`config.mk`:
```
export PLATFORM = ihp-sg13g2
export DESIGN_NAME = carry_tree_sweeper_flat
export DESIGN_NICKNAME = d
export VERILOG_FILES = /design/src/rtl/carry_tree_sweeper_pkg.sv /design/src/rtl/carry_tree_sweeper_if.sv /design/src/rtl/carry_tree_sweeper_golden.sv /design/src/rtl/carry_tree_sweeper.sv /design/src/flat_wrapper.sv
export SDC_FILE = /design/constraint.sdc
export NUM_CORES = 1
export LEC_CHECK = 0
export BUFFER_PORTS_ARGS = -buffer_cell sg13g2_buf_2
export CAP_MARGIN = 20
export CORE_MARGIN = 22
export CORE_UTILIZATION = 39
export DETAILED_ROUTE_END_ITERATION = 16
export PLACE_DENSITY_LB_ADDON = 0.3
export SYNTH_ARGS = -nofsm -noshare
export SYNTH_HDL_FRONTEND = slang
export SYNTH_SLANG_ARGS = --single-unit
```
`constraint.sdc`:
```
create_clock -name clk -period 2.2 [get_ports clk]
set_input_delay 0.33 -clock clk [delete_from_list [all_inputs] [get_ports clk]]
set_output_delay 0.33 -clock clk [all_outputs]
set_load 0.02 [all_outputs]
```
`src/rtl/carry_tree_sweeper_pkg.sv`:
```
`default_nettype none
// ============================================================================
//  Module      : carry_tree_pkg
//  Description : Shared types and constants for the carry-tree adder sweeper.
//  Revision    : 1.0 - initial release
// ============================================================================
package carry_tree_pkg;

    // Exhaustive sweep over {cin, b, a} for a 4-bit adder
    localparam int NUM_VEC    = 512;
    localparam int IDX_W      = 9;
    localparam int NUM_ADDERS = 3;

    // Adder slots; also the bit positions of ff_mask
    localparam int FF_KSA = 0;
    localparam int FF_BKA = 1;
    localparam int FF_SKA = 2;

    typedef enum logic [1:0] {
        IDLE = 2'd0,
        RUN  = 2'd1,
        DONE = 2'd2
    } state_e;

endpackage
`default_nettype wire

```
`src/rtl/carry_tree_sweeper_if.sv`:
```
`default_nettype none
// ============================================================================
//  Module      : carry_tree_sweeper_if
//  Description : Control, operand, result and status bundle of the sweeper.
//                slave = sweeper side, master = controller/adder-bank side.
//  Revision    : 1.0 - initial release
// ============================================================================
interface carry_tree_sweeper_if
    import carry_tree_pkg::*;
#(
    parameter int WIDTH = 4,
    parameter int ERR_W = 10
);
    logic                  start;
    logic                  abort;
    logic [WIDTH-1:0]      a;
    logic [WIDTH-1:0]      b;
    logic                  cin;
    logic [WIDTH-1:0]      sum_ksa;
    logic [WIDTH-1:0]      sum_bka;
    logic [WIDTH-1:0]      sum_ska;
    logic                  cout_ksa;
    logic                  cout_bka;
    logic                  cout_ska;
    logic                  busy;
    logic                  done;
    logic                  pass;
    logic [ERR_W-1:0]      err_ksa;
    logic [ERR_W-1:0]      err_bka;
    logic [ERR_W-1:0]      err_ska;
    logic                  ff_valid;
    logic [IDX_W-1:0]      ff_vec;
    logic [NUM_ADDERS-1:0] ff_mask;

    modport master (
        output start, abort,
        output sum_ksa, sum_bka, sum_ska, cout_ksa, cout_bka, cout_ska,
        input  a, b, cin, busy, done, pass,
        input  err_ksa, err_bka, err_ska, ff_valid, ff_vec, ff_mask
    );

    modport slave (
        input  start, abort,
        input  sum_ksa, sum_bka, sum_ska, cout_ksa, cout_bka, cout_ska,
        output a, b, cin, busy, done, pass,
        output err_ksa, err_bka, err_ska, ff_valid, ff_vec, ff_mask
    );

endinterface
`default_nettype wire

```
`src/rtl/carry_tree_sweeper_golden.sv`:
```
`default_nettype none
// ============================================================================
//  Module      : carry_tree_golden
//  Description : Combinational reference {cout,sum} = a + b + cin, computed
//                one bit wider than the operands so nothing is truncated.
//  Revision    : 1.0 - initial release
// ============================================================================
module carry_tree_golden #(
    parameter int WIDTH = 4
) (
    input  wire logic [WIDTH-1:0] a,
    input  wire logic [WIDTH-1:0] b,
    input  wire logic             cin,
    output logic      [WIDTH:0]   result
);

    // Zero-extend all terms so the carry-out lands in result[WIDTH]
    assign result = {1'b0, a} + {1'b0, b} + {{WIDTH{1'b0}}, cin};

endmodule
`default_nettype wire

```
`src/rtl/carry_tree_sweeper.sv`:
```
`default_nettype none
// ============================================================================
//  Module      : carry_tree_sweeper
//  Description : Drives all 512 {cin,b,a} vectors into three carry-tree
//                adders, checks each result against a golden sum, and keeps
//                per-adder error counts plus the first failing vector.
//  Revision    : 1.0 - initial release
// ============================================================================
module carry_tree_sweeper
    import carry_tree_pkg::*;
#(
    parameter int WIDTH = 4,
    parameter int ERR_W = 10
) (
    input  wire logic        clk,
    input  wire logic        rst,
    carry_tree_sweeper_if.slave bus
);

    // The vector index layout {cin,b,a} only fits a 4-bit bank
    generate
        if (WIDTH != 4) begin : g_width_check
            $error("carry_tree_sweeper: WIDTH must be 4");
        end
    endgenerate

    state_e                state_q, state_d;
    // vec_q doubles as the operand register: it reads 0 outside RUN
    logic [IDX_W-1:0]      vec_q, vec_d;
    logic [ERR_W-1:0]      err_q [NUM_ADDERS];
    logic [ERR_W-1:0]      err_d [NUM_ADDERS];
    logic                  ff_valid_q, ff_valid_d;
    logic [IDX_W-1:0]      ff_vec_q, ff_vec_d;
    logic [NUM_ADDERS-1:0] ff_mask_q, ff_mask_d;

    logic [WIDTH:0]        gold;
    logic [WIDTH:0]        ret [NUM_ADDERS];
    logic [NUM_ADDERS-1:0] mism;
    logic                  all_zero;

    assign ret[FF_KSA] = {bus.cout_ksa, bus.sum_ksa};
    assign ret[FF_BKA] = {bus.cout_bka, bus.sum_bka};
    assign ret[FF_SKA] = {bus.cout_ska, bus.sum_ska};

    carry_tree_golden #(.WIDTH(WIDTH)) u_golden (
        .a      (vec_q[WIDTH-1:0]),
        .b      (vec_q[2*WIDTH-1:WIDTH]),
        .cin    (vec_q[2*WIDTH]),
        .result (gold)
    );

    // Per-adder mismatch: sum or carry-out differs from the golden result
    generate
        for (genvar i = 0; i < NUM_ADDERS; i++) begin : g_cmp
            assign mism[i] = (ret[i] != gold);
        end
    endgenerate

    // Next-state, index, counter and first-failure capture logic
    always_comb begin
        state_d    = state_q;
        vec_d      = vec_q;
        ff_valid_d = ff_valid_q;
        ff_vec_d   = ff_vec_q;
        ff_mask_d  = ff_mask_q;
        for (int i = 0; i < NUM_ADDERS; i++) begin
            err_d[i] = err_q[i];
        end

        case (state_q)
            IDLE, DONE: begin
                if (bus.start) begin
                    state_d    = RUN;
                    vec_d      = '0;
                    ff_valid_d = 1'b0;
                    ff_vec_d   = '0;
                    ff_mask_d  = '0;
                    for (int i = 0; i < NUM_ADDERS; i++) begin
                        err_d[i] = '0;
                    end
                end
            end
            RUN: begin
                if (bus.abort) begin
                    // Abort wins over the compare due at this edge
                    state_d = IDLE;
                    vec_d   = '0;
                end else begin
                    for (int i = 0; i < NUM_ADDERS; i++) begin
                        if (mism[i] && (err_q[i] != {ERR_W{1'b1}})) begin
                            err_d[i] = err_q[i] + ERR_W'(1);
                        end
                    end
                    if ((mism != '0) && !ff_valid_q) begin
                        ff_valid_d = 1'b1;
                        ff_vec_d   = vec_q;
                        ff_mask_d  = mism;
                    end
                    if (vec_q == IDX_W'(NUM_VEC - 1)) begin
                        state_d = DONE;
                        vec_d   = '0;
                    end else begin
                        vec_d = vec_q + IDX_W'(1);
                    end
                end
            end
            default: begin
                state_d = IDLE;
                vec_d   = '0;
            end
        endcase
    end

    // State and datapath registers, cleared asynchronously
    always_ff @(posedge clk or posedge rst) begin
        if (rst) begin
            state_q    <= IDLE;
            vec_q      <= '0;
            ff_valid_q <= 1'b0;
            ff_vec_q   <= '0;
            ff_mask_q  <= '0;
            for (int i = 0; i < NUM_ADDERS; i++) begin
                err_q[i] <= '0;
            end
        end else begin
            state_q    <= state_d;
            vec_q      <= vec_d;
            ff_valid_q <= ff_valid_d;
            ff_vec_q   <= ff_vec_d;
            ff_mask_q  <= ff_mask_d;
            for (int i = 0; i < NUM_ADDERS; i++) begin
                err_q[i] <= err_d[i];
            end
        end
    end

    // pass is only meaningful once the sweep has completed
    always_comb begin
        all_zero = 1'b1;
        for (int i = 0; i < NUM_ADDERS; i++) begin
            if (err_q[i] != '0) begin
                all_zero = 1'b0;
            end
        end
    end

    assign bus.a        = vec_q[WIDTH-1:0];
    assign bus.b        = vec_q[2*WIDTH-1:WIDTH];
    assign bus.cin      = vec_q[2*WIDTH];
    assign bus.busy     = (state_q == RUN);
    assign bus.done     = (state_q == DONE);
    assign bus.pass     = (state_q == DONE) && all_zero;
    assign bus.err_ksa  = err_q[FF_KSA];
    assign bus.err_bka  = err_q[FF_BKA];
    assign bus.err_ska  = err_q[FF_SKA];
    assign bus.ff_valid = ff_valid_q;
    assign bus.ff_vec   = ff_vec_q;
    assign bus.ff_mask  = ff_mask_q;

endmodule
`default_nettype wire

```
`src/flat_wrapper.sv`:
```
// flat-port wrapper written by rule: the top's interface ports become plain ports
module carry_tree_sweeper_flat import carry_tree_pkg::*;
#(
    parameter int WIDTH = 4,
    parameter int ERR_W = 10
)
  (clk, rst, bus_start, bus_abort, bus_sum_ksa, bus_sum_bka, bus_sum_ska, bus_cout_ksa, bus_cout_bka, bus_cout_ska, bus_a, bus_b, bus_cin, bus_busy, bus_done, bus_pass, bus_err_ksa, bus_err_bka, bus_err_ska, bus_ff_valid, bus_ff_vec, bus_ff_mask);
  carry_tree_sweeper_if #(.WIDTH(WIDTH), .ERR_W(ERR_W)) bus_i ();
  input  wire logic clk;
  input  wire logic rst;
  input wire logic [$bits(bus_i.start)-1:0] bus_start;
  input wire logic [$bits(bus_i.abort)-1:0] bus_abort;
  input wire logic [$bits(bus_i.sum_ksa)-1:0] bus_sum_ksa;
  input wire logic [$bits(bus_i.sum_bka)-1:0] bus_sum_bka;
  input wire logic [$bits(bus_i.sum_ska)-1:0] bus_sum_ska;
  input wire logic [$bits(bus_i.cout_ksa)-1:0] bus_cout_ksa;
  input wire logic [$bits(bus_i.cout_bka)-1:0] bus_cout_bka;
  input wire logic [$bits(bus_i.cout_ska)-1:0] bus_cout_ska;
  output wire logic [$bits(bus_i.a)-1:0] bus_a;
  output wire logic [$bits(bus_i.b)-1:0] bus_b;
  output wire logic [$bits(bus_i.cin)-1:0] bus_cin;
  output wire logic [$bits(bus_i.busy)-1:0] bus_busy;
  output wire logic [$bits(bus_i.done)-1:0] bus_done;
  output wire logic [$bits(bus_i.pass)-1:0] bus_pass;
  output wire logic [$bits(bus_i.err_ksa)-1:0] bus_err_ksa;
  output wire logic [$bits(bus_i.err_bka)-1:0] bus_err_bka;
  output wire logic [$bits(bus_i.err_ska)-1:0] bus_err_ska;
  output wire logic [$bits(bus_i.ff_valid)-1:0] bus_ff_valid;
  output wire logic [$bits(bus_i.ff_vec)-1:0] bus_ff_vec;
  output wire logic [$bits(bus_i.ff_mask)-1:0] bus_ff_mask;
  assign bus_i.start = bus_start;
  assign bus_i.abort = bus_abort;
  assign bus_i.sum_ksa = bus_sum_ksa;
  assign bus_i.sum_bka = bus_sum_bka;
  assign bus_i.sum_ska = bus_sum_ska;
  assign bus_i.cout_ksa = bus_cout_ksa;
  assign bus_i.cout_bka = bus_cout_bka;
  assign bus_i.cout_ska = bus_cout_ska;
  assign bus_a = bus_i.a;
  assign bus_b = bus_i.b;
  assign bus_cin = bus_i.cin;
  assign bus_busy = bus_i.busy;
  assign bus_done = bus_i.done;
  assign bus_pass = bus_i.pass;
  assign bus_err_ksa = bus_i.err_ksa;
  assign bus_err_bka = bus_i.err_bka;
  assign bus_err_ska = bus_i.err_ska;
  assign bus_ff_valid = bus_i.ff_valid;
  assign bus_ff_vec = bus_i.ff_vec;
  assign bus_ff_mask = bus_i.ff_mask;
  carry_tree_sweeper #(.WIDTH(WIDTH), .ERR_W(ERR_W)) u_core (.clk(clk), .rst(rst), .bus(bus_i));
endmodule
```
`ihp-sg13g2_excerpts/config.mk`:
```
# Excerpt of ihp-sg13g2/config.mk
# The design's config.mk overrides what is set with ?=.
export DONT_USE_CELLS += \
sg13g2_lgcp_1 \
sg13g2_sighold \
sg13g2_slgcp_1 \
sg13g2_dfrbp_2
export CORE_MARGIN ?= 17.5
export PLACE_DENSITY ?= 0.65
export MIN_ROUTING_LAYER    ?= Metal2
export MAX_ROUTING_LAYER    ?= Metal5
```
`ihp-sg13g2_excerpts/tech.lef`:
```
# Excerpt of ihp-sg13g2/lef/sg13g2_tech.lef
LAYER Metal1
  TYPE ROUTING ;
  DIRECTION HORIZONTAL ;
  PITCH 0.42 ;
  WIDTH 0.16 ;
END Metal1
LAYER Metal2
  TYPE ROUTING ;
  DIRECTION VERTICAL ;
  PITCH 0.48 ;
  WIDTH 0.20 ;
END Metal2
LAYER Metal3
  TYPE ROUTING ;
  DIRECTION HORIZONTAL ;
  PITCH 0.42 ;
  WIDTH 0.20 ;
END Metal3
LAYER Metal4
  TYPE ROUTING ;
  DIRECTION VERTICAL ;
  PITCH 0.48 ;
  WIDTH 0.20 ;
END Metal4
LAYER Metal5
  TYPE ROUTING ;
  DIRECTION HORIZONTAL ;
  PITCH 0.42 ;
  WIDTH 0.20 ;
END Metal5
# Excerpt of ihp-sg13g2/lef/sg13g2_stdcell.lef
SITE CoreSite
  CLASS CORE ;
  SIZE 0.48 BY 3.78 ;
END CoreSite
```
`ihp-sg13g2_excerpts/setRC.tcl`:
```
# Excerpt of ihp-sg13g2/setRC.tcl
# kohm/um and pF/um, for estimates until the routed wires are extracted.
set_layer_rc -layer Metal2 -resistance 2.53519E-03 -capacitance 1.69121E-04
set_layer_rc -layer Metal3 -resistance 1.54329E-03 -capacitance 1.82832E-04
set_layer_rc -layer Metal4 -resistance 6.31424E-04 -capacitance 1.66454E-04
set_layer_rc -layer Metal5 -resistance 6.84051E-04 -capacitance 8.57431E-05
set_wire_rc -signal -resistance 2.07259E-03 -capacitance 1.73072E-04
set_wire_rc -clock -resistance 2.48603E-03 -capacitance 1.44812E-04
```
`ihp-sg13g2_excerpts/cells.lib`:
```
/* Parts of the Liberty data used for synthesis and timing (excerpt, values as in the source).
   Cells: for some kinds of gate, the type with the most instances after synthesis (run 1). It also
   covers part of the worst setup path after layout (run 1). Delay tables are given for some arcs of
   that path, cut to the rows and columns near its slews and loads. Other cells, attributes and
   tables are omitted. */
/* ihp-sg13g2/lib/sg13g2_stdcell_typ_1p20V_25C.lib */
library (sg13g2_stdcell_typ_1p20V_25C) {
  delay_model : table_lookup;
  capacitive_load_unit (1,pf);
  leakage_power_unit : "1pW";
  time_unit : "1ns";
  voltage_unit : "1V";
  nom_temperature : 25;
  nom_voltage : 1.2;
  operating_conditions (sg13g2_stdcell_typ_1p20V_25C) {
    process : 1;
    temperature : 25;
    voltage : 1.2;
  }
  lu_table_template (TIMING_DELAY_7x7ds1) {
    variable_1 : input_net_transition;
    variable_2 : total_output_net_capacitance;
  }
  cell (sg13g2_a21oi_1) {
    area : 9.072;
    cell_leakage_power : 114.477;
    pin (Y) {
      direction : "output";
      function : "!((A1*A2)+B1)";
    }
    pin (A1) {
      direction : "input";
      capacitance : 0.00301392;
    }
    pin (A2) {
      direction : "input";
      capacitance : 0.00304949;
    }
    pin (B1) {
      direction : "input";
      capacitance : 0.00287829;
    }
  }
  cell (sg13g2_a21oi_2) {
    area : 14.5152;
    pin (Y) {
      direction : "output";
      function : "!((A1*A2)+B1)";
      timing () {
        related_pin : "A2";
        timing_sense : negative_unate;
        timing_type : combinational;
        cell_rise (TIMING_DELAY_7x7ds1) {
          index_1 ("0.0186, 0.0966, 0.174");
          index_2 ("0.001, 0.0468");
          values ( \
            "0.0509954, 0.185723", \
            "0.0785486, 0.218856", \
            "0.0945351, 0.246691" \
          );
        }
      }
    }
    pin (A1) {
      direction : "input";
      capacitance : 0.00581304;
    }
    pin (A2) {
      direction : "input";
      capacitance : 0.00608028;
    }
    pin (B1) {
      direction : "input";
      capacitance : 0.00564011;
    }
  }
  cell (sg13g2_buf_2) {
    area : 9.072;
    pin (X) {
      direction : "output";
      function : "A";
      timing () {
        related_pin : "A";
        timing_sense : positive_unate;
        timing_type : combinational;
        cell_fall (TIMING_DELAY_7x7ds1) {
          index_1 ("0.0186, 0.0966");
          index_2 ("0.001, 0.0468");
          values ( \
            "0.0610477, 0.122568", \
            "0.0973287, 0.160149" \
          );
        }
      }
    }
    pin (A) {
      direction : "input";
      capacitance : 0.00261926;
    }
  }
  cell (sg13g2_dfrbpq_1) {
    area : 48.9888;
    cell_leakage_power : 510.516;
    pin (Q) {
      direction : "output";
      function : "IQ";
      timing () {
        related_pin : "CLK";
        timing_sense : non_unate;
        timing_type : rising_edge;
        cell_rise (TIMING_DELAY_7x7ds1) {
          index_1 ("0.0186, 0.0966, 0.174");
          index_2 ("0.0234, 0.039, 0.0648");
          values ( \
            "0.221556, 0.264872, 0.336742", \
            "0.259702, 0.303134, 0.374646", \
            "0.28525, 0.328671, 0.400172" \
          );
        }
      }
    }
    pin (CLK) {
      direction : "input";
      capacitance : 0.00276968;
    }
    pin (D) {
      direction : "input";
      capacitance : 0.00141962;
    }
    pin (RESET_B) {
      direction : "input";
      capacitance : 0.00508666;
    }
    ff (IQ,IQN) {
      clear : "RESET_B'";
      clocked_on : "CLK";
      next_state : "D";
    }
  }
  cell (sg13g2_inv_1) {
    area : 5.4432;
    cell_leakage_power : 63.0032;
    pin (Y) {
      direction : "output";
      function : "!(A)";
    }
    pin (A) {
      direction : "input";
      capacitance : 0.00286745;
    }
  }
  cell (sg13g2_nand3_1) {
    area : 9.072;
    pin (Y) {
      direction : "output";
      function : "!(A*B*C)";
      timing () {
        related_pin : "C";
        timing_sense : negative_unate;
        timing_type : combinational;
        cell_fall (TIMING_DELAY_7x7ds1) {
          index_1 ("0.0966, 0.174");
          index_2 ("0.001, 0.0234, 0.039");
          values ( \
            "0.0828929, 0.223763, 0.317191", \
            "0.099889, 0.250183, 0.344842" \
          );
        }
      }
    }
    pin (A) {
      direction : "input";
      capacitance : 0.00287977;
    }
    pin (B) {
      direction : "input";
      capacitance : 0.00300949;
    }
    pin (C) {
      direction : "input";
      capacitance : 0.00297917;
    }
  }
  cell (sg13g2_nor2_1) {
    area : 7.2576;
    cell_leakage_power : 82.9235;
    pin (Y) {
      direction : "output";
      function : "!(A+B)";
    }
    pin (A) {
      direction : "input";
      capacitance : 0.00304068;
    }
    pin (B) {
      direction : "input";
      capacitance : 0.00291906;
    }
  }
  cell (sg13g2_o21ai_1) {
    area : 9.072;
    cell_leakage_power : 126.64;
    pin (Y) {
      direction : "output";
      function : "!((A1+A2)*B1)";
    }
    pin (A1) {
      direction : "input";
      capacitance : 0.00337155;
    }
    pin (A2) {
      direction : "input";
      capacitance : 0.0033406;
    }
    pin (B1) {
      direction : "input";
      capacitance : 0.00320963;
    }
  }
  cell (sg13g2_xnor2_1) {
    area : 14.5152;
    pin (Y) {
      direction : "output";
      function : "!(A^B)";
      timing () {
        related_pin : "B";
        timing_sense : non_unate;
        timing_type : combinational;
        cell_rise (TIMING_DELAY_7x7ds1) {
          index_1 ("0.0966, 0.174");
          index_2 ("0.001, 0.0234");
          values ( \
            "0.0754391, 0.216223", \
            "0.0931871, 0.250497" \
          );
        }
      }
    }
    pin (A) {
      direction : "input";
      capacitance : 0.00562179;
    }
    pin (B) {
      direction : "input";
      capacitance : 0.00508831;
    }
  }
}
```
; After elaboration in Yosys (flattened, before gate mapping)
; Index checks and enable logic that the tools add are counted.
; Widths: inputs -> output; s select.
[op_classes]
n_addsub = 6
n_eq_ne = 16
muxes = 28
reduce_logical = 18
[ops]
columns = op, n
row1 = $mux 30, 2
row2 = $pmux 30 s2, 1
row3 = $mux 9, 5
row4 = $pmux 9 s2, 2
row5 = $add 10x1->10 const B, 3
row6 = $mux 10, 3
row7 = $ne 10x10->1 const B, 3
row8 = $reduce_bool 10->1, 3
row9 = $reduce_and 4->1, 4
row10 = $ne 5x5->1, 3
row11 = $add 9x1->9 const B, 1
row12 = $eq 9x9->1 const B, 1
row13 = $mux 3, 3
row14 = $ne 2x1->1 const B, 4
row15 = $mux 1, 6
row16 = $mux 2, 3
row17 = $pmux 3 s2, 1
row18 = $add 4x4->5, 1
row19 = $add 5x1->5, 1
row20 = $logic_and 1x1->1, 5
row21 = $ne 2x2->1 const B, 2
row22 = $pmux 2 s2, 1
row23 = $ne 3x2->1 const B, 1
row24 = $reduce_bool 3->1, 1
row25 = other kinds (8), 8
[totals]
register_bits = 54
input_bits = 19
output_inout_bits = 55

; Depth between registers and ports, before layout
; Gate-level depths: netlist (run 1).
[depth]
word_depth = 8
ltp_mapped = 12
mapped_depth_nobuf = 8

; Cells and area by module
; Synthesis (run 1) repeated with hierarchy kept, for this count alone.
[hier_totals]
cells_unflattened = 376
area_unflattened_um2 = 5811.4
[modules_own_cells]
columns = module, n_inst, cells_per_inst, area_per_inst_um2, seq_area_each_um2
row1 = carry_tree_sweeper, 1, 355, 5568.3, 2645.4
row2 = carry_tree_golden, 1, 21, 243.1, 0.0

; Least setup slack after synthesis (run 1)
; No wires, ideal clock.
[synth_timing]
path_kind = register to register
startpoint = register u_core.vec_q[5]
endpoint = register u_core.err_q (netlist bit u_core.bus.err_ska[0])
setup_time_ps = 127
t_arrival_ps = 1562
t_required_ps = 2073
path_slack_ps = 512
path_stages_with_launch = 12
path_buffers = 3
synth_period_minus_slack_ps = 1688
cell_sequence = dfrbpq_1 > buf_16 > a22oi_1 > a21o_1 > buf_8 > xnor2_1 > a21o_1 > a221oi_1 > a221oi_1 > or2_1 > buf_8 > o21ai_1
[synth_via]
elab_chain_len = 6
[synth_rtl]
columns = item, line
row1 = "start, declared", carry_tree_sweeper.sv:29  ; logic [IDX_W-1:0] vec_q, vec_d;
row2 = "start signal, assigned", carry_tree_sweeper.sv:127  ; vec_q <= vec_d;
row3 = $add 4x4->5, carry_tree_sweeper_golden.sv:18  ; assign result = {1'b0, a} + {1'b0, b} + {{WIDTH{1'b0}}, cin};
row4 = $add 5x1->5, carry_tree_sweeper_golden.sv:18
row5 = $ne 5x5->1, carry_tree_sweeper.sv:55  ; assign mism[i] = (ret[i] != gold);
row6 = $logic_and 1x1->1, carry_tree_sweeper.sv:90  ; if (mism[i] && (err_q[i] != {ERR_W{1'b1}})) begin
row7 = $ne 2x1->1 (no line), -
row8 = $reduce_and 4->1 (no line), -
row9 = "end signal, assigned by index", carry_tree_sweeper.sv:132  ; err_q[i] <= err_d[i];
row10 = "end, declared", carry_tree_sweeper.sv:30  ; logic [ERR_W-1:0] err_q [NUM_ADDERS];
; Every way passes these cells.
; A chain may end at the register's enable or synchronous reset.

; Worst setup path after layout (run 1)
[layout_timing]
startpoint = register u_core.vec_q[1]
endpoint = register u_core.err_q (netlist bit u_core.bus.err_ska[5])
; The elaborated chain is that of the path after synthesis.

; Cells and area after synthesis (run 1), for the excerpt's cell types
[synth_cells_by_type]
columns = lib_cell, n, total_area_um2
row1 = dfrbpq_1, 54, 2645.4
row2 = a21oi_1, 44, 399.2
row3 = o21ai_1, 43, 390.1
row4 = inv_1, 39, 212.3
row5 = nor2_1, 33, 239.5
row6 = nand3_1, 23, 208.7
row7 = xnor2_1, 13, 188.7
row8 = buf_2, 11, 99.8
row9 = a21oi_2, 6, 87.1
row10 = other types (22), 209, 2325.0
row11 = total, 475, 6795.7

; Slew, load and delay along the final worst setup path (run 1)
; Extracted parasitics: loads include the wires, and delays are computed at the effective capacitance, not at the whole load.
[layout_path_start]
path_kind = register to register
launch_clock_arrival_ns = 0.2291
[layout_arcs]
columns = lib_cell, arc, edge_in_out, input_wire_delay_ns, in_slew_ns, load_pF, cell_delay_ns, t_out_ns
row1 = dfrbpq_1, CLK to Q, rise to rise, 0.0000, 0.0486, 0.0453, 0.2967, 0.5258
row2 = a22oi_1, A1 to Y, rise to fall, 0.0008, 0.1884, 0.0210, 0.2112, 0.7379
row3 = a21oi_2, A2 to Y, fall to rise, 0.0002, 0.1671, 0.0176, 0.1480, 0.8860
row4 = xnor2_1, B to Y, rise to rise, 0.0002, 0.1063, 0.0201, 0.1993, 1.0855
row5 = xor2_1, B to X, rise to rise, 0.0004, 0.1946, 0.0043, 0.1511, 1.2369
row6 = a221oi_1, C1 to Y, rise to fall, 0.0000, 0.0705, 0.0053, 0.0545, 1.2914
row7 = buf_2, A to X, fall to fall, 0.0000, 0.0961, 0.0277, 0.1332, 1.4246
row8 = a221oi_1, A1 to Y, fall to rise, 0.0011, 0.0558, 0.0062, 0.1669, 1.5926
row9 = buf_1, A to X, rise to rise, 0.0001, 0.1444, 0.0168, 0.1428, 1.7355
row10 = buf_1, A to X, rise to rise, 0.0001, 0.0780, 0.0287, 0.1556, 1.8913
row11 = nand3_1, C to Y, rise to fall, 0.0003, 0.1229, 0.0042, 0.1089, 2.0005
row12 = a22oi_1, A2 to Y, fall to rise, 0.0000, 0.0735, 0.0034, 0.0965, 2.0970
[layout_path_end]
t_arrival_ns = 2.0970
t_required_ns = 2.3022
path_slack_ns = 0.2052

==> results of run 1 <==
worst paths after layout:
| path | from | to | slack [ps] | cells after the start |
|---|---|---|---|---|
| worst min-delay path | u_core.bus.ff_mask[0] | u_core.bus.ff_mask[0] | 310 | 2 |
| worst max register to register | u_core.vec_q[1] | u_core.bus.err_ska[5] | 210 | 11 |
| worst max-delay path | u_core.vec_q[1] | u_core.bus.err_ska[5] | 210 | 11 |
| worst min register to register | u_core.bus.ff_mask[0] | u_core.bus.ff_mask[0] | 310 | 2 |
| max in group asynchronous | rst | u_core.vec_q[8] | 1210 | 4 |
| min in group asynchronous | rst | u_core.bus.err_ksa[4] | 460 | 2 |
area by class of cell:
type | instances | area share
multi-input combinational | 347 | 0.461
sequential | 54 | 0.353
timing repair buffer | 122 | 0.139
inverter | 39 | 0.0283
clock buffer | 9 | 0.0174
clock inverter | 2 | 0.00145
metal layers:
layer,up-vias,GRT usage
Metal4,2,0
Metal2,1709,0.161
Metal1,1894,-
Metal5,-,0
Metal3,100,0.108
kinds of logic (layout without fill, tap and decap cells):
family,count (synthesis),count (layout)
flip-flops,54,54
multiplexers,4,4
AND/OR/NAND/NOR,190,190
buffers and inverters,74,172
AO/OA/AOI/OAI,134,134
XOR/XNOR,19,19
cell usage in the layout, fill, tap and decap left out, types with 12 or more instances in the layout:
master,netlist,routed
nor3_1,14,14
a21oi_1,44,44
o21ai_1,43,43
nand2_1,32,31
buf_1,10,41
inv_1,39,41
nand3_1,23,23
nand2b_1,15,15
buf_2,11,80
nor4_1,13,12
dfrbpq_1,54,54
xnor2_1,13,13
a22oi_1,28,28
and2_1,27,27
nor2_1,33,33
power by group:
part,switching (mW),total [mW],internal (mW)
Combinational,0.417,0.678,0.261
Clock,0.205,0.359,0.154
Sequential,0.152,1.74,1.59
Total,0.774,2.78,2.00
sequential cells by signal, summed over array words and instances, names as in the netlist:
register             flops
u_core.bus.ff_mask       3
u_core.bus.err_ska      10
u_core.bus.ff_valid      1
u_core.bus.err_ksa      10
u_core.vec_q             9
u_core.state_q           2
u_core.bus.ff_vec        9
u_core.bus.err_bka      10
per-stage QoR:
| stage | hold WS [ps] | setup slack, ps | cell area (sq um) |
|---|---|---|---|
| floorplan | 267 | 512 | 6800 |
| global placement | 291 | 138 | 7270 |
| detailed placement | 295 | 116 | 7270 |
| CTS | 315 | 105 | 7410 |
| global route | 330 | 17.3 | 7490 |
| finish | 305 | 205 | 7490 |
worst max-delay path, cell delays in order, from the launching register on:
cell and delay, ps:
dfrbpq_1 300, a22oi_1 210, a21oi_2 150, xnor2_1 200, xor2_1 150, a221oi_1 50, buf_2 130, a221oi_1 170
buf_1 140, buf_1 160, nand3_1 110, a22oi_1 100
what timing repair did:
item / CTS / global route
hold buffers: 0 / 0
endpoints found under the setup margin: 0 / 24
gates resized for setup: 0 / 2
setup buffers: 0 / 8
==> run metrics, run 1 <==
status=complete, no violations; GRT Util Overall=0.0658; Metal2 WL=7590 microns; CP Class=reg -> reg; Worst-Margin Slew=337 ps; IO Port Bufs=73; min Tclk post-route=around 2000 ps; dpl hpwl=12200 microns; GP Congestion=around 0.56; Clk Latency, worst-skew pair=230 ps; vias in the first global route=3612; Metal3 WL post-DR=around 7000 microns; area share of the largest cell type after synthesis=0.389; initial DRC count=211; fmax=~500 MHz; I/O Pins=74; setup_tns=0 ps; Post-Syn Area=between 6000 and 7000 sq um; Yosys cell types=31; Avg Synthesized Cell Area=14.3 sq um; Placed Cells=554; largest net degree at the start of global routing=9; Clock Tree Buf Depth=2; cell with the most instances after synthesis=dfrbpq_1; routed wl Metal4=486 microns; GRT overflow=0; fin crit share=0.907; clock sinks=54; Simple-Gate Fraction of Synth Area=0.255; Seq/Total Area, Yosys=0.389; endpoint type of the worst setup path=flop; critical path peak fanout=8; Starting Density=0.402; Site Rows=34; first-pass GRT wire length=23500 microns; largest family of logic cells by synthesized area=simple AND/OR/NAND/NOR gates; drt drc=0; Worst VDD drop=between 3 and 4 mV; diode count=0; initial antenna violation count=0; ratio of cells with drive above 1 in the final layout=0.178; well tap count=0; Max-cap violations=0; #FFs+latches synth=between 50 and 60; Post-DRT Antenna Nets=0; Clock transition at path regs=50 ps; data required time of the worst path=about 2300 ps; largest cells by area after synthesis=dfrbpq_1 (39%), a21oi_1 (5.9%), o21ai_1 (5.7%); Syn Nets=494; final core utilization=0.443; final setup fails=0; die area=31000 sq um; Startpoint Class=flop; top post-synthesis cells by count=dfrbpq_1 (54), a21oi_1 (44), o21ai_1 (43); crit path DAT=2100 ps; DRT Pass-1 Iters=4; PnR Total Power=2.78 mW; Max Slew Vio Count=0; ys flop type=dfrbpq_1; post-synthesis xor/xnor area fraction=0.0406; fillers=1076; Cell Count, Final, Fillers Out=573; CTS tree=done; H-tree depth=3; RSZ-0062 raised after global routing=no; cts bufs inserted=9; Min-Delay Path Class=reg -> reg; multi-input logic area=approximately 3500 sq um; final net count=592; Layout Area Growth over Synthesis=10.2%; Max-slew headroom=0.865; Post-Syn Instances=approximately 480; routed wire length=15200 microns; core area=~17000 sq um; Sequential cell area=2650 sq um; Die X=~180 microns; top layer in use=Metal5; Yosys top cell by area=dfrbpq_1; Die Y=176 microns; max-fanout violation count=0; Pwr Density=about 370 nW/um^2; Yosys Warn Count=1; vias=3705; post-synthesis mux area share=0.0107; detail-routed via count per cell=6.47; clock skew=5.63 ps; Hold Fails Final Rpt=0; leakage=a little over 600 nW; Clock Root Buffer=buf_4; drt wl/cell=26.5 microns; post-synthesis compound-gate area fraction=0.200
Power figures use the tool's default switching activity.
==> run 2: changes to the inputs <==
Settings changed: ABC_AREA set to 1, SLEW_MARGIN set to 20.
==> run metrics, run 2 <==
status=complete, no violations; detail-routed via count per cell=5.61; largest net degree at the start of global routing=9; endpoint type of the worst setup path=flop; vias in the first global route=3183; GRT overflow=0; critical path, cell by cell=nor2_2 > o21ai_1 > nand2_2 > nand2_2 > nand2b_1 > nand2_2 > nand2_1 > a21oi_1 > nand3_1 > nor2_1 > nand3_1 > nand2_2 > nand2_2 > buf_1 > nand2_2 > nand2_1; CTS tree=done; Die Y=roughly 170 microns; Clock Root Buffer=buf_4; R2R Setup Slk=approximately 240 ps; Placed Cells=539; Metal3 WL post-DR=around 5500 microns; Layout Area Growth over Synthesis=15.1%; final net count=569; Worst VDD drop=9.66 mV; slowest cell on the critical path=dfrbpq_1; placed instance area=6710 sq um; Metal2 WL=between 6000 and 7000 microns; Hold Path End=u_core.bus.ff_vec[3]; Site Rows=32; Yosys top cell by area=dfrbpq_1; IO Port Bufs=73; Post-Syn Instances=448; GR Util Metal3=0.0963; Max Slew Vio Count=0; GRT Metal4 Usage=0; Die X=between 150 and 200 microns; Post-Syn Area=5950 sq um; leakage=between 500 and 600 nW; Max-cap violations=0; min Tclk post-route=around 2000 ps; ratio of cells with drive above 1 in the final layout=0.213; drt wl/cell=23.0 microns; crit path DAT=2080 ps; ys flop type=dfrbpq_1; first-pass GRT wire length=20300 microns; Worst Reg-to-Reg Cells=16; vias=3084; final setup fails=0; hold depth=2; Metal2 GRT Util=0.161; data required time of the worst path=between 2000 and 2500 ps; GP Congestion=0.500; fmax=roughly 510 MHz; Seq/Total Area, Yosys=0.445; largest cells by area after synthesis=dfrbpq_1 (44%), nand2_1 (13%), nor2_1 (7.2%); Worst Hold Launch=u_core.bus.ff_vec[3]; dpl hpwl=10300 microns; commonest non-fill, non-tap cells in the layout=nand2_1 (104), buf_2 (74), nor2_1 (59), dfrbpq_1 (54), nand3_1 (47); Cell Count, Final, Fillers Out=550; routed wl Metal4=155 microns; Post-CTS Resized=0; initial DRC count=88; H-tree depth=3; setup_tns=0 ps; cts bufs inserted=9; Min Hold Slack=302 ps; gr busiest metal=Metal2; Hold Fails Final Rpt=0; Min-Delay Path Class=reg -> reg; cell with the most instances after synthesis=nand2_1; clock sinks=54; I/O Pins=74; final instance area=about 6900 sq um; most common cell after layout, fill and taps aside=nand2_1; Startpoint Class=flop; Yosys Warn Count=1; clock skew=5.43 ps; reg2reg end=u_core.bus.ff_mask[2]; Clk Latency, worst-skew pair=roughly 240 ps; Post-DRT Antenna Nets=0; Syn Nets=467; critical path peak fanout=8; crit-path most repeated cell=nand2_2; core area=14900 sq um; DRT Pass-1 Iters=4; Avg Synthesized Cell Area=about 13 sq um; top post-synthesis cells by count=nand2_1 (104), nor2_1 (59), dfrbpq_1 (54); CP Class=reg -> reg; initial antenna violation count=0; Pwr Density=456 nW/um^2; Clock Tree Buf Depth=2; Starting Density=0.399; fillers=~960; die area=28100 sq um; hold_buf cts=0; area share of the largest cell type after synthesis=0.445; well tap count=0; Yosys cell types=26; max-fanout violation count=0; routed wire length=12600 microns; Max-slew headroom=0.876; worst stage delay on the critical path=240 ps; GRT Util Overall=0.0623; diode count=0; RSZ-0062 raised after global routing=no; fin crit share=0.892; r2r startpoint=u_core.vec_q[0]; Clock transition at path regs=50 ps; Post-CTS Repair Setup Buffers=0; #FFs+latches synth=54; drt drc=0; Worst-Margin Slew=roughly 310 ps
[run 2: cell types whose count changed after synthesis, sizes merged, moves of 11 or more]
cell and change:
nor2 +34, xnor2 -11, o21ai -24, nand3 +24, a22oi -28, nand2 +93, a21oi -42, nor3 +12
buf -23, and2 -27
[run 2: through the flow]
step                power [mW]  utilization  worst slack [ps]
floorplan                 2.45            -               644
global placement          2.77        0.450               300
detailed placement        2.79        0.450               222
CTS                       3.15        0.459               207
global route              3.32        0.459              20.0
finish                    3.13        0.459               237
[run 2: layer usage]
| metal | vias to the layer above | share of wire |
|---|---|---|
| Metal3 | 31 | 0.44 |
| Metal2 | 1370 | 0.55 |
| Metal4 | 0 | 0.012 |
| Metal5 | - | 0 |
| Metal1 | 1683 | - |
[run 2: area by class of cell]
class | instances | area, sq um | share of cell area
sequential | 54 | 2650 | 0.386
clock buffer | 9 | 131 | 0.0191
inverter | 47 | 270 | 0.0395
clock inverter | 2 | 10.9 | 0.00159
multi-input combinational | 335 | 2910 | 0.425
timing repair buffer | 103 | 882 | 0.129
[run 2: how the worst max path moves through the flow]
stage | start | end | slack (ps) | depth (start not counted)
5_1_grt | u_core.vec_q[0] | u_core.bus.ff_mask[2] | 20 | 16
2_1_floorplan | u_core.vec_q[0] | u_core.bus.ff_vec[7] | 640 | 17
3_5_place_dp | u_core.vec_q[0] | u_core.bus.ff_mask[2] | 220 | 16
4_1_cts | u_core.vec_q[0] | u_core.bus.ff_mask[2] | 210 | 16
3_3_place_gp | u_core.vec_q[0] | u_core.bus.ff_vec[3] | 300 | 16
6_report | u_core.vec_q[0] | u_core.bus.ff_mask[2] | 240 | 16
[run 2: worst max-delay path, delay by kind of cell (launching register included)]
| kind | cells | cell delay [ps] |
|---|---|---|
| DFF | 1 | 240 |
| AOI/OAI and AO/OA | 2 | 290 |
| buffers and inverters | 1 | 200 |
| and+or+nand+nor | 13 | 1100 |
[run 2: kinds of logic (layout without fill, tap and decap cells)]
group | after synthesis | count (layout) | synth area share
compound gates | 28 | 28 | 0.0436
flops | 54 | 54 | 0.445
buf+inv | 59 | 161 | 0.0662
xor+xnor | 13 | 13 | 0.0317
simple gates | 294 | 294 | 0.414
[run 2: report_power, final]
| group | switching [mW] | internal [mW] | total (mW) |
|---|---|---|---|
| clock | 0.211 | 0.154 | 0.366 |
| sequential | 0.0967 | 1.56 | 1.65 |
| combinational | 0.752 | 0.356 | 1.11 |
| total | 1.06 | 2.07 | 3.13 |
